[src/rtl/mem_arb_pkg.sv]
// Shared types and constants for the memory port arbiter: FSM encoding,
// requester IDs and the round-robin pick rule.
package mem_arb_pkg;

  localparam int ADDR_W_DEF = 48;
  localparam int DATA_W_DEF = 32;

  typedef enum logic [1:0] {
    IDLE = 2'd0,
    BUSY = 2'd1,
    RESP = 2'd2
  } state_t;

  typedef logic owner_t;

  localparam owner_t OWNER_I = 1'b0;
  localparam owner_t OWNER_D = 1'b1;

  // A lone requester always wins; on a tie the one not served last wins.
  function automatic owner_t rr_pick(input logic i_req, input logic d_req,
                                     input owner_t last_grant);
    if (i_req && d_req) begin
      return (last_grant == OWNER_D) ? OWNER_I : OWNER_D;
    end
    return d_req ? OWNER_D : OWNER_I;
  endfunction

endpackage

[src/rtl/mem_arb_watchdog.sv]
// Cycle counter bounding how long a memory request may wait for m_ready.
// expired is high once TIMEOUT-1 waiting cycles have been counted.
module mem_arb_watchdog #(
  parameter int TIMEOUT = 16
) (
  input  logic clk,
  input  logic reset,
  input  logic clear,
  input  logic enable,
  output logic expired
);

  localparam int CW = $clog2(TIMEOUT);
  localparam logic [CW-1:0] LAST = CW'(TIMEOUT - 1);

  logic [CW-1:0] count;

  // Saturates at LAST so the counter can never wrap even if left enabled.
  always_ff @(posedge clk) begin
    if (reset || clear) begin
      count <= '0;
    end else if (enable && (count != LAST)) begin
      count <= count + CW'(1);
    end
  end

  assign expired = (count == LAST);

endmodule

[src/rtl/mem_port_arbiter.sv]
// Shares one memory port between the instruction-fetch and load/store paths,
// with round-robin arbitration and a watchdog on stalled memory requests.
module mem_port_arbiter
  import mem_arb_pkg::*;
#(
  parameter int ADDR_W  = ADDR_W_DEF,
  parameter int DATA_W  = DATA_W_DEF,
  parameter int TIMEOUT = 16
) (
  input  logic                clk,
  input  logic                reset,
  input  logic                i_req,
  input  logic [ADDR_W-1:0]   i_addr,
  output logic                i_ack,
  output logic [DATA_W-1:0]   i_rdata,
  input  logic                d_req,
  input  logic                d_we,
  input  logic [ADDR_W-1:0]   d_addr,
  input  logic [DATA_W-1:0]   d_wdata,
  input  logic [DATA_W/8-1:0] d_wmask,
  output logic                d_ack,
  output logic [DATA_W-1:0]   d_rdata,
  output logic                err,
  output logic                m_req,
  output logic                m_we,
  output logic [ADDR_W-1:0]   m_addr,
  output logic [DATA_W-1:0]   m_wdata,
  output logic [DATA_W/8-1:0] m_wmask,
  input  logic                m_ready,
  input  logic [DATA_W-1:0]   m_rdata,
  output logic [1:0]          dbg_state
);

  // Handshakes: a requester raises req with stable inputs and holds it until
  // its one-cycle ack. Memory sees m_req with constant m_* fields; a transfer
  // completes on any edge where m_req && m_ready, m_ready alone is ignored.

  state_t              state, state_nxt;
  owner_t              owner, last_grant, grant_owner;
  logic                grant, capture, cap_err;
  logic                wd_en, wd_expired;
  logic [DATA_W-1:0]   resp_rdata;
  logic                resp_err;

  mem_arb_watchdog #(.TIMEOUT(TIMEOUT)) u_watchdog (
    .clk     (clk),
    .reset   (reset),
    .clear   (grant),
    .enable  (wd_en),
    .expired (wd_expired)
  );

  always_comb begin
    state_nxt   = state;
    grant       = 1'b0;
    grant_owner = owner;
    capture     = 1'b0;
    cap_err     = 1'b0;
    wd_en       = 1'b0;
    case (state)
      IDLE: begin
        if (i_req || d_req) begin
          grant       = 1'b1;
          grant_owner = rr_pick(i_req, d_req, last_grant);
          state_nxt   = BUSY;
        end
      end
      BUSY: begin
        if (m_ready) begin
          capture   = 1'b1;
          state_nxt = RESP;
        end else if (wd_expired) begin
          capture   = 1'b1;
          cap_err   = 1'b1;
          state_nxt = RESP;
        end else begin
          wd_en = 1'b1;
        end
      end
      RESP:    state_nxt = IDLE;
      default: state_nxt = IDLE;
    endcase
  end

  always_ff @(posedge clk) begin
    if (reset) begin
      state      <= IDLE;
      owner      <= OWNER_I;
      last_grant <= OWNER_D;
      m_we       <= 1'b0;
      m_addr     <= '0;
      m_wdata    <= '0;
      m_wmask    <= '0;
      resp_rdata <= '0;
      resp_err   <= 1'b0;
    end else begin
      state <= state_nxt;
      if (grant) begin
        owner      <= grant_owner;
        last_grant <= grant_owner;
        if (grant_owner == OWNER_D) begin
          m_addr  <= d_addr;
          m_we    <= d_we;
          m_wdata <= d_wdata;
          m_wmask <= d_we ? d_wmask : '0;
        end else begin
          m_addr  <= i_addr;
          m_we    <= 1'b0;
          m_wdata <= '0;
          m_wmask <= '0;
        end
      end
      // Stores and timeouts return zero data so stale bus values never leak.
      if (capture) begin
        resp_err   <= cap_err;
        resp_rdata <= (cap_err || m_we) ? '0 : m_rdata;
      end
    end
  end

  assign m_req     = (state == BUSY);
  assign i_ack     = (state == RESP) && (owner == OWNER_I);
  assign d_ack     = (state == RESP) && (owner == OWNER_D);
  assign i_rdata   = i_ack ? resp_rdata : '0;
  assign d_rdata   = d_ack ? resp_rdata : '0;
  assign err       = (state == RESP) && resp_err;
  assign dbg_state = state;

endmodule
[config.mk]
export PLATFORM = ihp-sg13g2
export DESIGN_NAME = mem_port_arbiter
export DESIGN_NICKNAME = d
export VERILOG_FILES = /design/src/rtl/mem_arb_pkg.sv /design/src/rtl/mem_arb_watchdog.sv /design/src/rtl/mem_port_arbiter.sv
export SDC_FILE = /design/constraint.sdc
export NUM_CORES = 1
export LEC_CHECK = 0
export ABC_AREA = 1
export BUFFER_PORTS_ARGS = -buffer_cell sg13g2_buf_2
export CORE_MARGIN = 17
export CORE_UTILIZATION = 38
export CTS_CLUSTER_DIAMETER = 50
export DETAILED_ROUTE_END_ITERATION = 10
export GPL_TIMING_DRIVEN = 0
export PLACE_DENSITY = 0.66
export SLEW_MARGIN = 20
export SYNTH_ARGS = -nofsm -noshare
export SYNTH_HDL_FRONTEND = slang
export SYNTH_HIERARCHICAL = 1
export SYNTH_SLANG_ARGS = --single-unit
[constraint.sdc]
create_clock -name clk -period 1.2 [get_ports clk]
set_input_delay 0.24 -clock clk [delete_from_list [all_inputs] [get_ports clk]]
set_output_delay 0.24 -clock clk [all_outputs]
set_load 0.05 [all_outputs]
[ihp-sg13g2_excerpts/config.mk]
# Excerpt of ihp-sg13g2/config.mk
# A value set with ?= is a default, which the design's own settings replace.
export DONT_USE_CELLS += \
sg13g2_lgcp_1 \
sg13g2_sighold \
sg13g2_slgcp_1 \
sg13g2_dfrbp_2
export CORE_MARGIN ?= 17.5
export PLACE_DENSITY ?= 0.65
export MIN_ROUTING_LAYER    ?= Metal2
export MAX_ROUTING_LAYER    ?= Metal5
[ihp-sg13g2_excerpts/tech.lef]
# Excerpt of ihp-sg13g2/lef/sg13g2_tech.lef
LAYER Metal2
  TYPE ROUTING ;
  DIRECTION VERTICAL ;
  PITCH 0.48 ;
  WIDTH 0.20 ;
END Metal2
LAYER Metal3
  TYPE ROUTING ;
  DIRECTION HORIZONTAL ;
  PITCH 0.42 ;
  WIDTH 0.20 ;
END Metal3
LAYER Metal4
  TYPE ROUTING ;
  DIRECTION VERTICAL ;
  PITCH 0.48 ;
  WIDTH 0.20 ;
END Metal4
LAYER Metal5
  TYPE ROUTING ;
  DIRECTION HORIZONTAL ;
  PITCH 0.42 ;
  WIDTH 0.20 ;
END Metal5
# Excerpt of ihp-sg13g2/lef/sg13g2_stdcell.lef
SITE CoreSite
  CLASS CORE ;
  SIZE 0.48 BY 3.78 ;
END CoreSite
[ihp-sg13g2_excerpts/setRC.tcl]
# Excerpt of ihp-sg13g2/setRC.tcl
# Resistance in kohm and capacitance in pF, per um of wire. Final timing uses extracted values instead.
set_layer_rc -layer Metal2 -resistance 2.53519E-03 -capacitance 1.69121E-04
set_layer_rc -layer Metal3 -resistance 1.54329E-03 -capacitance 1.82832E-04
set_layer_rc -layer Metal4 -resistance 6.31424E-04 -capacitance 1.66454E-04
set_layer_rc -layer Metal5 -resistance 6.84051E-04 -capacitance 8.57431E-05
set_wire_rc -signal -resistance 2.07259E-03 -capacitance 1.73072E-04
set_wire_rc -clock -resistance 2.48603E-03 -capacitance 1.44812E-04
[ihp-sg13g2_excerpts/cells.lib]
/* Excerpt of the cell library that the flow read, with its values unchanged. Cells: for some kinds
   of gate, the type with the most instances after synthesis of the first run. Some cells of the
   worst setup path after synthesis of the first run are included. Some of that path's arcs have
   their delay table, in full. Other cells, attributes and tables are omitted. */
/* ihp-sg13g2/lib/sg13g2_stdcell_typ_1p20V_25C.lib */
library (sg13g2_stdcell_typ_1p20V_25C) {
  delay_model : table_lookup;
  capacitive_load_unit (1,pf);
  leakage_power_unit : "1pW";
  time_unit : "1ns";
  voltage_unit : "1V";
  nom_temperature : 25;
  nom_voltage : 1.2;
  operating_conditions (sg13g2_stdcell_typ_1p20V_25C) {
    process : 1;
    temperature : 25;
    voltage : 1.2;
  }
  lu_table_template (TIMING_DELAY_7x7ds1) {
    variable_1 : input_net_transition;
    variable_2 : total_output_net_capacitance;
  }
  cell (sg13g2_dfrbpq_1) {
    area : 48.9888;
    cell_leakage_power : 510.516;
    pin (Q) {
      direction : "output";
      function : "IQ";
      timing () {
        related_pin : "CLK";
        timing_sense : non_unate;
        timing_type : rising_edge;
        cell_rise (TIMING_DELAY_7x7ds1) {
          index_1 ("0.0186, 0.0966, 0.174, 0.3294, 0.6408, 1.263, 2.5074");
          index_2 ("0.001, 0.0234, 0.039, 0.0648, 0.108, 0.18, 0.3");
          values ( \
            "0.156312, 0.221556, 0.264872, 0.336742, 0.456284, 0.655461, 0.98727", \
            "0.193883, 0.259702, 0.303134, 0.374646, 0.494267, 0.693571, 1.02603", \
            "0.219552, 0.28525, 0.328671, 0.400172, 0.519756, 0.718981, 1.05283", \
            "0.258003, 0.323679, 0.367198, 0.438686, 0.558207, 0.75734, 1.0894", \
            "0.313349, 0.378983, 0.422406, 0.494019, 0.613563, 0.812697, 1.14462", \
            "0.389671, 0.455303, 0.498808, 0.570266, 0.689911, 0.889149, 1.22102", \
            "0.492522, 0.55849, 0.601935, 0.673454, 0.793027, 0.992345, 1.32417" \
          );
        }
      }
    }
    pin (CLK) {
      direction : "input";
      capacitance : 0.00276968;
    }
    pin (D) {
      direction : "input";
      capacitance : 0.00141962;
    }
    pin (RESET_B) {
      direction : "input";
      capacitance : 0.00508666;
    }
    ff (IQ,IQN) {
      clear : "RESET_B'";
      clocked_on : "CLK";
      next_state : "D";
    }
  }
  cell (sg13g2_nand2_1) {
    area : 7.2576;
    cell_leakage_power : 81.2456;
    pin (Y) {
      direction : "output";
      function : "!(A*B)";
      timing () {
        related_pin : "B";
        timing_sense : negative_unate;
        timing_type : combinational;
        cell_fall (TIMING_DELAY_7x7ds1) {
          index_1 ("0.0186, 0.0966, 0.174, 0.3294, 0.6408, 1.263, 2.5074");
          index_2 ("0.001, 0.0234, 0.039, 0.0648, 0.108, 0.18, 0.3");
          values ( \
            "0.0350609, 0.128175, 0.191859, 0.297118, 0.473446, 0.766725, 1.25585", \
            "0.0596944, 0.16506, 0.229528, 0.335047, 0.5114, 0.805367, 1.2942", \
            "0.0739712, 0.196359, 0.264002, 0.370969, 0.547623, 0.84148, 1.33094", \
            "0.0923331, 0.247586, 0.323694, 0.43819, 0.618674, 0.913244, 1.40263", \
            "0.116725, 0.327295, 0.421046, 0.55329, 0.750662, 1.05624, 1.54838", \
            "0.151386, 0.445147, 0.56843, 0.735453, 0.970356, 1.31214, 1.83084", \
            "0.202186, 0.606791, 0.781096, 1.00635, 1.30755, 1.72415, 2.31785" \
          );
        }
      }
    }
    pin (A) {
      direction : "input";
      capacitance : 0.00288593;
    }
    pin (B) {
      direction : "input";
      capacitance : 0.00297812;
    }
  }
  cell (sg13g2_nor2_1) {
    area : 7.2576;
    cell_leakage_power : 82.9235;
    pin (Y) {
      direction : "output";
      function : "!(A+B)";
      timing () {
        related_pin : "B";
        timing_sense : negative_unate;
        timing_type : combinational;
        cell_rise (TIMING_DELAY_7x7ds1) {
          index_1 ("0.0186, 0.0966, 0.174, 0.3294, 0.6408, 1.263, 2.5074");
          index_2 ("0.001, 0.0234, 0.039, 0.0648, 0.108, 0.18, 0.3");
          values ( \
            "0.0354437, 0.167884, 0.257977, 0.406183, 0.654438, 1.06774, 1.75696", \
            "0.0583183, 0.203188, 0.293381, 0.442158, 0.690831, 1.10461, 1.79402", \
            "0.0706742, 0.236449, 0.327929, 0.476635, 0.725244, 1.14, 1.82824", \
            "0.0875366, 0.294866, 0.395804, 0.54924, 0.798443, 1.21217, 1.90141", \
            "0.110238, 0.382659, 0.507416, 0.682432, 0.944948, 1.36212, 2.05097", \
            "0.139966, 0.503209, 0.664244, 0.885028, 1.19355, 1.64636, 2.34522", \
            "0.178398, 0.659607, 0.878351, 1.16965, 1.5666, 2.11326, 2.89652" \
          );
        }
      }
    }
    pin (A) {
      direction : "input";
      capacitance : 0.00304068;
    }
    pin (B) {
      direction : "input";
      capacitance : 0.00291906;
    }
  }
}
; ---- Cells and area after synthesis of the first run, for the excerpt's cell types
[synth_cell_usage]
columns = cell_type, n, area_um2
row1 = nand2_1, 140, 1016.1
row2 = dfrbpq_1, 126, 6172.6
row3 = nor2_1, 109, 791.1
row4 = other types (20), 430, 3736.3
row5 = all cells, 805, 11716.0

; ---- Worst setup path after synthesis of the first run, arc by arc
; No wires, ideal clock.
[synth_path_start]
path_type = reg2out
launch_clock_arrival_ns = 0.0000
[synth_path_arcs]
columns = cell_type, arc, edge_in_out, input_transition_ns, fanout, load_pF, cell_delay_ns
row1 = dfrbpq_1, CLK->Q, rise->rise, 0.0000, 5, 0.0703, 0.3429
row2 = nand2_1, B->Y, rise->fall, 0.2911, 3, 0.0085, 0.1373
row3 = nor2_1, B->Y, fall->rise, 0.0930, 2, 0.0529, 0.3720
row4 = inv_1, A->Y, rise->fall, 0.4446, 5, 0.0154, 0.1733
row5 = buf_2, A->X, fall->fall, 0.1304, 10, 0.0284, 0.1459
row6 = nor2_1, B->Y, fall->rise, 0.0581, 1, 0.0500, 0.3392
[synth_path_end]
arrival_time_ns = 1.5107
t_required_ns = 0.9600
slack_ns = -0.5507

==> flow_summary.ini, run 1 <==
[logic_synthesis]
synth_area_mm2 = 0.01172
ys_ff_latch = 126
yosys_most_used_dff = dfrbpq_1
synthMuxAreaShare_pct = 0
yosys.area.top_type_share_pct = 52.68
synth.top_cells.by_count = nand2_1 (140), dfrbpq_1 (126), nor2_1 (109)
synth_simple_gate_area_share_pct = 20.71
synth_compound_area_share_pct = 16.31
synth_cells = 805
synth_top_cells_by_area = dfrbpq_1 (53%), nand2_1 (8.7%), nor2_1 (6.8%)
synth_comb_area_leader = simple AND/OR/NAND/NOR gates
avgSynthCellArea_um2 = 14.56
yosys.area.top_type = dfrbpq_1
synth_most_common_cell = nand2_1
yosysUniqueCellTypes = 23
synth_xor_xnor_area_share_pct = 0
yosysWarnings = 4
synth-seq-area-share_pct = 52.68

[routing]
vias_per_cell = 5.014
detail_route.wl_per_cell_um = 26.57
ant_nets = 0
drc_errors = 0
first_pass_iters = 4
drtIter0Drc = 265
wirelength_um = 36950
num_vias = 6974

[critical_path]
ff2ff_setup_slack_ps = -100
critPathRequiredTime_ps = 960
path_max_fanout = 8
endpoint_kind = primary output
worstSetupPathType = reg -> out
cp_data_arrival_time_ps = 1240
worst_setup_path_start_kind = register

[cts]
h-tree-depth = 5
clk_path_buf_depth = 3
cts_root_buf = buf_8
numCtsBuffers = 49
numClockSinks = 126
clk_pin_slew_worst_paths_ps = 20
clock_latency_ps = 370
cts_tree = built

[placement]
place_hpwl_um = 28110
io_buffers = 324
gp_congestion = 0.5964
dp_slack_ps = -339.4
placed_cell_area_mm2 = 0.01630

[timing]
drv_fanout = 1
setup_ws_ps = -281.2
fin_crit_ps = 1481
worstMarginPinSlew_ps = 192.1
finalHoldViolCount = 0
fin_skew_ps = 7.363
tns_ps = -16640
clock.fmax_ghz = 0.6751
setup_viol = 96
rsz0062_at_grt = yes
relSlewSlack_pct = 92.34
drv_slew = 0
fin_crit_sh_pct = 123.4

[power_and_ir_drop]
p_sw_share_pct = 21.39
ir_drop_v = 0.01023
p_clk_share_pct = 39.8
switchingPower_mw = 2.979
p_seq_share_pct = 44.7
p_int_mw = 10.95
p_leak_nw = 806.8
p_per_area_mw_per_mm2 = 692.9
pwr-share-comb_pct = 15.5

[outcome]
outcome = complete, but fails checks
violations = max-fanout violations, negative setup slack

[layout]
design_area_mm2 = 0.02010
fin_util_pct = 67.45
areaGrowthSynthToFinish_pct = 71.54
layout.nets = 1560
layout-drive-gt1-share_pct = 42.63
diodes = 0

[die]
fp-row-count = 45
dieHeight_um = 209.6
initial_core_util_pct = 39.32
taps = 0
ios = 325
fp.dieW_um = 209.6
die_area_mm2 = 0.04393
coreArea_mm2 = 0.02980

[job]
max-cap-violations = 0

[global_routing]
grt_pass1_wl_um = 53680
grt_usage_pct = 10.84
grt_pass1_vias = 7335
overflow = 0
grt_start_max_net_pins = 17
antenna_found_initial = 0

[hold_path]
hold_class = in -> reg
[layout by cell type (no fill, tap or decap)]
cell type,count
nor2_1,41
buf_4,15
nand2_1,116
a22oi_1,36
inv_4,4
buf_16,22
dfrbpq_2,4
nor2_2,70
inv_8,1
inv_2,3
o21ai_1,81
a21oi_1,72
nor2b_2,3
nor3_1,2
nand2_2,27
a21oi_2,14
nand3_1,4
buf_8,149
inv_1,94
buf_2,279
nor3_2,2
nand2b_1,48
buf_1,54
dfrbpq_1,122
tiehi,126
nor2b_1,2
[critical path, stage by stage (launching register included)]
cell and delay [ps]:
dfrbpq_2 190, inv_4 30, nand2_2 80, nor2_2 120, inv_4 70, buf_8 90, buf_16 80, nor2_2 90
buf_8 120
[power by group through the flow]
stage | registers [mW] | logic [mW] | clock network [mW]
global placement | 6.26 | 1.73 | 0
floorplan | 6.65 | 0.727 | 0
CTS | 6.23 | 1.93 | 5.60
finish | 6.23 | 2.16 | 5.54
global route | 6.25 | 2.32 | 5.82
detailed placement | 6.27 | 1.82 | 0
[state kept, by name, summed over array words and instances (netlist names)]
register / flops
m_we: 1
last_grant: 1
u_watchdog/count: 4
m_wmask: 4
dbg_state: 2
resp_rdata: 32
m_wdata: 32
owner: 1
m_addr: 48
resp_err: 1
[through the flow]
stage	instances	hold slack, ps	power [mW]
2_1_floorplan	929	274.0	7.373
3_3_place_gp	1253	299.0	7.983
3_5_place_dp	1309	299.3	8.085
4_1_cts	1378	22.82	13.76
5_1_grt	1391	15.42	14.39
6_report	1391	46.94	13.93
[path summary, 6_finish.rpt]
check,startpoint,to,cells after the start
min,m_rdata[5],resp_rdata[5],3
min reg2reg,resp_err,resp_err,2
max,dbg_state[0],d_rdata[26],8
max reg2reg,dbg_state[0],m_addr[25],14
[metal layers]
metal	up-vias	routed length (µm)	GRT usage [%]
Metal1	3712	-	-
Metal2	3141	19900	27.12
Metal3	121	15960	17.19
Metal4	0	1094	0.1705
Metal5	-	0	0
[cell type report]
class / instances / area [µm²]
fill: 1453 / 9702
multi-input combinational: 518 / 4757
buffer: 59 / 838.3
timing repair buffer: 410 / 5303
inverter: 100 / 584.2
clock buffer: 50 / 1511
sequential: 126 / 6180
clock inverter: 2 / 10.89
tie: 126 / 914.5
[what timing repair did]
action,CTS,global route
setup buffers,19,15
hold endpoints to repair,0,0
hold buffers,0,0
pin swaps,15,12
endpoints found under the setup margin,135,168
gates resized for setup,207,117
[logic make-up after synthesis]
family / after synthesis
AOI/OAI and AO/OA: 203
buffers and inverters: 159
DFF: 126
other: 2
and+or+nand+nor: 315
(Power assumes the default switching activity.)
==> run 2, diff against run 1 <==
- PLACE_DENSITY: 0.66 -> 0.74
==> run 2 against run 1 <==
The run still ends with max-fanout violations, negative setup slack unresolved. Sequential share of layout area rose by 0.45 points. Worst hold slack improved by 0.66 ps. Die area did not move. Non-clock buffer count rose by 1. Cell count barely moved. Via count rose by 1.7%. Combinational power fell by 6%. Flip-flop and latch count did not move. Register-to-register slack improved by 40 ps. Worst setup slack got worse by 9.9 ps. Wire length rose by 2.1%. Fmax fell by 0.66%. Highest routed layer is now Metal5.
==> flow_summary.ini, run 2 (synthesized netlist as in run 1, its figures left out) <==
[critical_path]
ff2ff_setup_slack_ps = -60
critPathSlowestCell = dfrbpq_2
endpoint_kind = primary output
rr_endpoint = m_wdata[29]
critPathRequiredTime_ps = 960
worstSetupPathType = reg -> out
critPathTopFamily = buffers and inverters
cpPeakStageDelay_ps = 190
reg2regPathDepth = 10
path_cells = inv_4 -> nand2_2 -> nor2_2 -> inv_4 -> buf_8 -> buf_16 -> nor2_2 -> buf_8
r2r_start = dbg_state[0]
path_max_fanout = 8
cp_data_arrival_time_ps = 1250
path_buf_inv = 5
worst_setup_path_start_kind = register

[routing]
route.metal4.wl_um = 1352
drtIter0Drc = 364
detail_route.wl_per_cell_um = 27.09
first_pass_iters = 5
num_vias = 7092
drc_errors = 0
vias_per_cell = 5.095
wl_metal2_um = 20650
ant_nets = 0
wl_metal3_um = 15700
dr.max_layer_used = Metal5
wirelength_um = 37710

[timing]
setup_viol = 103
drv_slew = 0
fin_skew_ps = 4.697
finalHoldViolCount = 0
fin_crit_ps = 1491
setup_ws_ps = -291.1
rsz0062_at_grt = yes
whs_ps = 47.60
tns_ps = -15190
relSlewSlack_pct = 91.24
drv_fanout = 1
clock.fmax_ghz = 0.6707
fin_crit_sh_pct = 124.3
worstMarginPinSlew_ps = 219.8

[outcome]
outcome = complete, but fails checks
violations = max-fanout violations, negative setup slack

[cts]
clk_pin_slew_worst_paths_ps = 20
clock_latency_ps = 370
numClockSinks = 126
h-tree-depth = 5
cts_hold_buf = 0
numCtsBuffers = 49
cts_tree = built
cts_root_buf = buf_8
clk_path_buf_depth = 3

[layout]
fill_cells = 1489
diodes = 0
largest-register = m_addr
layout_common_cells = buf_2 (288), buf_8 (136), nand2_1 (131)
largest_reg_flops = 48
layout-drive-gt1-share_pct = 40.73
layout_commonest_cell = buf_2
top_regs = m_addr: 48 flops, m_wdata: 32 flops, resp_rdata: 32 flops
areaGrowthSynthToFinish_pct = 69.08
layout.nets = 1561
design_area_mm2 = 0.01981

[power_and_ir_drop]
p_leak_nw = 811.2
p_int_mw = 10.86
switchingPower_mw = 2.967
p_per_area_mw_per_mm2 = 698.1
p_sw_share_pct = 21.45
p_clk_share_pct = 40.2
total_power_mw = 13.83
p_seq_share_pct = 45.1
pwr-share-comb_pct = 14.8
ir_drop_v = 0.04048

[hold_path]
whs_endpoint = resp_rdata[12]
min_path_cells = 3
min_from = m_rdata[12]
hold_class = in -> reg

[global_routing]
grt_pass1_vias = 7365
grt_start_max_net_pins = 17
antenna_found_initial = 0
grt_usage_pct = 11.11
overflow = 0
grt_pass1_wl_um = 54760

[die]
initial_core_util_pct = 39.32
fp.dieW_um = 209.6
die_area_mm2 = 0.04393
taps = 0
fp-row-count = 45
coreArea_mm2 = 0.02980
ios = 325
dieHeight_um = 209.6

[placement]
io_buffers = 324
dp_slack_ps = -358.7
place_hpwl_um = 28650
placed_cell_area_mm2 = 0.01630
gp_congestion = 0.5840

[job]
max-cap-violations = 0
[run 2: cell count changes in the layout (fill, tap and decap cells not counted), sizes merged]
cell  before  now
buf      519  520
[run 2: worst max path at each step]
stage                 startpoint             endpoint  slack (ps)  cells after the start
floorplan           dbg_state[1]          i_rdata[10]         -50                      5
global placement           d_req  u_watchdog/count[1]         -40                     10
detailed placement         reset           m_addr[42]        -360                      8
CTS                 dbg_state[0]          d_rdata[25]        -270                      8
global route        dbg_state[0]          i_rdata[18]        -370                      8
finish              dbg_state[0]          i_rdata[18]        -290                      8
[run 2: area by class of cell]
class,instances,area (µm²),share of cell area (%)
Sequential cell,126,6180,31.19
Timing Repair Buffer,411,5126,25.87
Multi-Input combinational cell,518,4665,23.55
Clock buffer,50,1511,7.629
Tie cell,126,914.5,4.616
Buffer,59,827.4,4.176
Inverter,100,577.0,2.912
Clock inverter,2,10.89,0.05495
[run 2: layer usage]
| layer | up-vias | GRT usage [%] |
|---|---|---|
| Metal4 | 2 | 0.2307 |
| Metal1 | 3712 | - |
| Metal2 | 3219 | 28.66 |
| Metal3 | 159 | 16.93 |
| Metal5 | - | 0 |
[run 2: power groups by stage]
stage | logic, mW | clock network [mW] | registers, mW
2_1_floorplan | 0.727 | 0 | 6.65
3_3_place_gp | 1.73 | 0 | 6.26
3_5_place_dp | 1.82 | 0 | 6.27
4_1_cts | 1.94 | 5.61 | 6.23
5_1_grt | 2.21 | 5.83 | 6.25
6_report | 2.04 | 5.56 | 6.23
[run 2: repair_timing]
| item | CTS | global route |
|---|---|---|
| resized for setup | 215 | 60 |
| setup endpoints to repair | 135 | 174 |
| pin swaps | 17 | 12 |
| setup buffers | 11 | 23 |
| cloned | 0 | 0 |
[run 2: worst register-to-register path, stage by stage, from the launching register on]
cell and delay [ps]:
dfrbpq_2 190, buf_1 120, nor2_2 50, nand2_2 40, buf_8 80, buf_2 90, buf_2 130, buf_4 120
buf_2 130, a22oi_1 100, nor2_1 70
[run 2: metrics by stage]
step | utilization, % | cells
2_1_floorplan | - | 929
3_3_place_gp | 53.32 | 1253
3_5_place_dp | 54.68 | 1309
4_1_cts | 64.78 | 1372
5_1_grt | 66.48 | 1392
6_report | 66.48 | 1392
==> run 3, diff against run 2 <==
- PLACE_DENSITY: 0.74 -> 0.77
- SETUP_SLACK_MARGIN: not set -> 0.05
- clock period: 1.2 -> 1.3 ns (I/O delays scaled with it)
==> run 3 against run 2 <==
The flow still finishes with violations (max-fanout violations, negative setup slack). Worst hold slack improved by 20 ps. Clock power fell by 7.9%. Wire length rose by 2.9%. Non-clock buffer count rose by 6. Count of clock-buffer cells in the layout did not move. First-iteration DRC count rose by 15%. Sequential share of layout area fell by 0.75 points. Clock skew fell by 0.78 ps. Total power fell by 6.5%. Critical endpoint is now d_rdata[19]. Largest cell class is now non-clock buffers.
==> flow_summary.ini, run 3 (synthesized netlist as in run 1, its figures left out) <==
[cts]
cts_tree = built
numCtsBuffers = 49
clock_latency_ps = 370
cts_hold_buf = 0
clk_path_buf_depth = 3
h-tree-depth = 5
clk_pin_slew_worst_paths_ps = 20
cts_root_buf = buf_8
numClockSinks = 126

[timing]
setup_viol = 81
drv_fanout = 1
relSlewSlack_pct = 90.74
fin_crit_ps = 1502
fin_crit_sh_pct = 115.5
setup_ws_ps = -201.9
worstMarginPinSlew_ps = 232.2
fin_skew_ps = 3.912
rsz0062_at_grt = yes
whs_ps = 67.20
drv_slew = 0
finalHoldViolCount = 0
clock.fmax_ghz = 0.6658

[routing]
detail_route.wl_per_cell_um = 27.76
vias_per_cell = 5.258
wirelength_um = 38800
drc_errors = 0
ant_nets = 0
num_vias = 7350
drtIter0Drc = 420
first_pass_iters = 4

[layout]
largest-register = m_addr
layout-drive-gt1-share_pct = 44.21
layout_commonest_cell = buf_2
layout.nets = 1567
largest_reg_flops = 48
diodes = 0
fill_cells = 1398
areaGrowthSynthToFinish_pct = 73.15
layout_common_cells = buf_2 (286), buf_8 (143), tiehi (126)
top_regs = m_addr: 48 flops, m_wdata: 32 flops, resp_rdata: 32 flops

[critical_path]
reg2regPathDepth = 15
critPathSlowestCell = dfrbpq_2
cpPeakStageDelay_ps = 180
cp-endpoint = d_rdata[19]
cp_data_arrival_time_ps = 1240
path_max_fanout = 8
worstSetupPathDepth = 8
worstSetupPathType = reg -> out
critPathTopFamily = buffers and inverters
path_cells = inv_2 -> nand2_2 -> nor2_2 -> inv_4 -> buf_8 -> buf_16 -> nor2_2 -> buf_8
rr_endpoint = m_addr[6]
r2r_start = dbg_state[0]
endpoint_kind = primary output
critPathRequiredTime_ps = 1040
crit_path_start = dbg_state[0]
ff2ff_setup_slack_ps = -50
path_buf_inv = 5
worst_setup_path_start_kind = register

[placement]
io_buffers = 324
gp_congestion = 0.5887
dp_slack_ps = -262.2
place_hpwl_um = 28740

[power_and_ir_drop]
ir_drop_v = 0.01412
p_sw_share_pct = 21.63
p_int_mw = 10.14
p_per_area_mw_per_mm2 = 637.5
pwr-share-comb_pct = 16.0
p_seq_share_pct = 44.5
p_clk_share_pct = 39.6
p_leak_nw = 810.0
switchingPower_mw = 2.797

[global_routing]
grt_pass1_vias = 7462
antenna_found_initial = 0
grt_start_max_net_pins = 17
overflow = 0
grt_usage_pct = 11.30
grt_pass1_wl_um = 56140

[die]
taps = 0
fp.dieW_um = 209.6
initial_core_util_pct = 39.32
dieHeight_um = 209.6
fp-row-count = 45
coreArea_mm2 = 0.02980
ios = 325
die_area_mm2 = 0.04393

[hold_path]
hold_class = in -> reg

[job]
max-cap-violations = 0

[outcome]
violations = max-fanout violations, negative setup slack
outcome = complete, but fails checks
run 3: changes by cell type in the layout (fill, tap and decap cells not counted), moves of 4 or more:
cell and change:
a21oi_1 -14, nand2_2 +35, a21oi_2 +14, buf_16 +4
buf_4 -4, nand2_1 -35, buf_8 +7
run 3: how the worst min path moves through the flow:
stage               depth (start not counted)   startpoint              to  slack, ps
floorplan                                   2     resp_err        resp_err        270
global placement                            2     resp_err        resp_err        290
detailed placement                          2     resp_err        resp_err        290
CTS                                         3  m_rdata[12]  resp_rdata[12]         40
global route                                3  m_rdata[12]  resp_rdata[12]         40
finish                                      3  m_rdata[15]  resp_rdata[15]         70
run 3: layout make-up:
type	count	area [µm²]	area share, %
multi-input combinational	518	4864	23.98
clock buffer	50	1511	7.450
inverter	100	580.6	2.862
buffer	58	829.2	4.087
sequential	126	6176	30.44
timing repair buffer	418	5401	26.62
clock inverter	2	10.89	0.05366
tie	126	914.5	4.507
run 3: per-stage QoR:
| stage | utilization (%) | setup TNS, ps | cell area [µm²] | instances | power (mW) |
|---|---|---|---|---|---|
| after floorplan | - | 0 | 12950 | 929 | 6.806 |
| after global placement | 53.32 | 0 | 15890 | 1253 | 7.364 |
| after detailed placement | 54.68 | -13040 | 16300 | 1309 | 7.471 |
| after CTS | 65.33 | -7981 | 19470 | 1385 | 12.75 |
| after global routing | 68.08 | -19160 | 20290 | 1398 | 13.36 |
| final | 68.08 | -9899 | 20290 | 1398 | 12.93 |
run 3: power by group through the flow:
stage,Sequential (mW),Clock [mW],Combinational [mW]
after global placement,5.78,0,1.59
final,5.75,5.12,2.06
after floorplan,6.14,0,0.671
after detailed placement,5.79,0,1.68
after global routing,5.77,5.37,2.21
after CTS,5.75,5.17,1.82
run 3: per-layer routing:
metal   vias to the layer above  wire, µm  GRT usage (%)  share of wire [%]
Metal1                     3723         -              -                  -
Metal2                     3402     21340          29.45                 55
Metal3                      225     15840          16.89                 41
Metal4                        0      1629         0.3310                4.2
Metal5                        -         0              0                  0
run 3: repair_timing:
item,in CTS,in global routing
setup buffers,29,21
gates resized for setup,214,126
setup endpoints to repair,129,167
cloned,0,0
pin swaps,23,28
run 3: worst register-to-register path, stage by stage (launching register included):
cell and delay, ps:
dfrbpq_2 180, buf_1 80, buf_8 80, buf_2 80
nor2_2 60, nand2_2 60, buf_8 90, nand2_2 40
nand2_2 90, buf_8 110, buf_16 70, buf_16 70
buf_16 70, nand2_2 30, nand2_2 50, a21oi_2 70
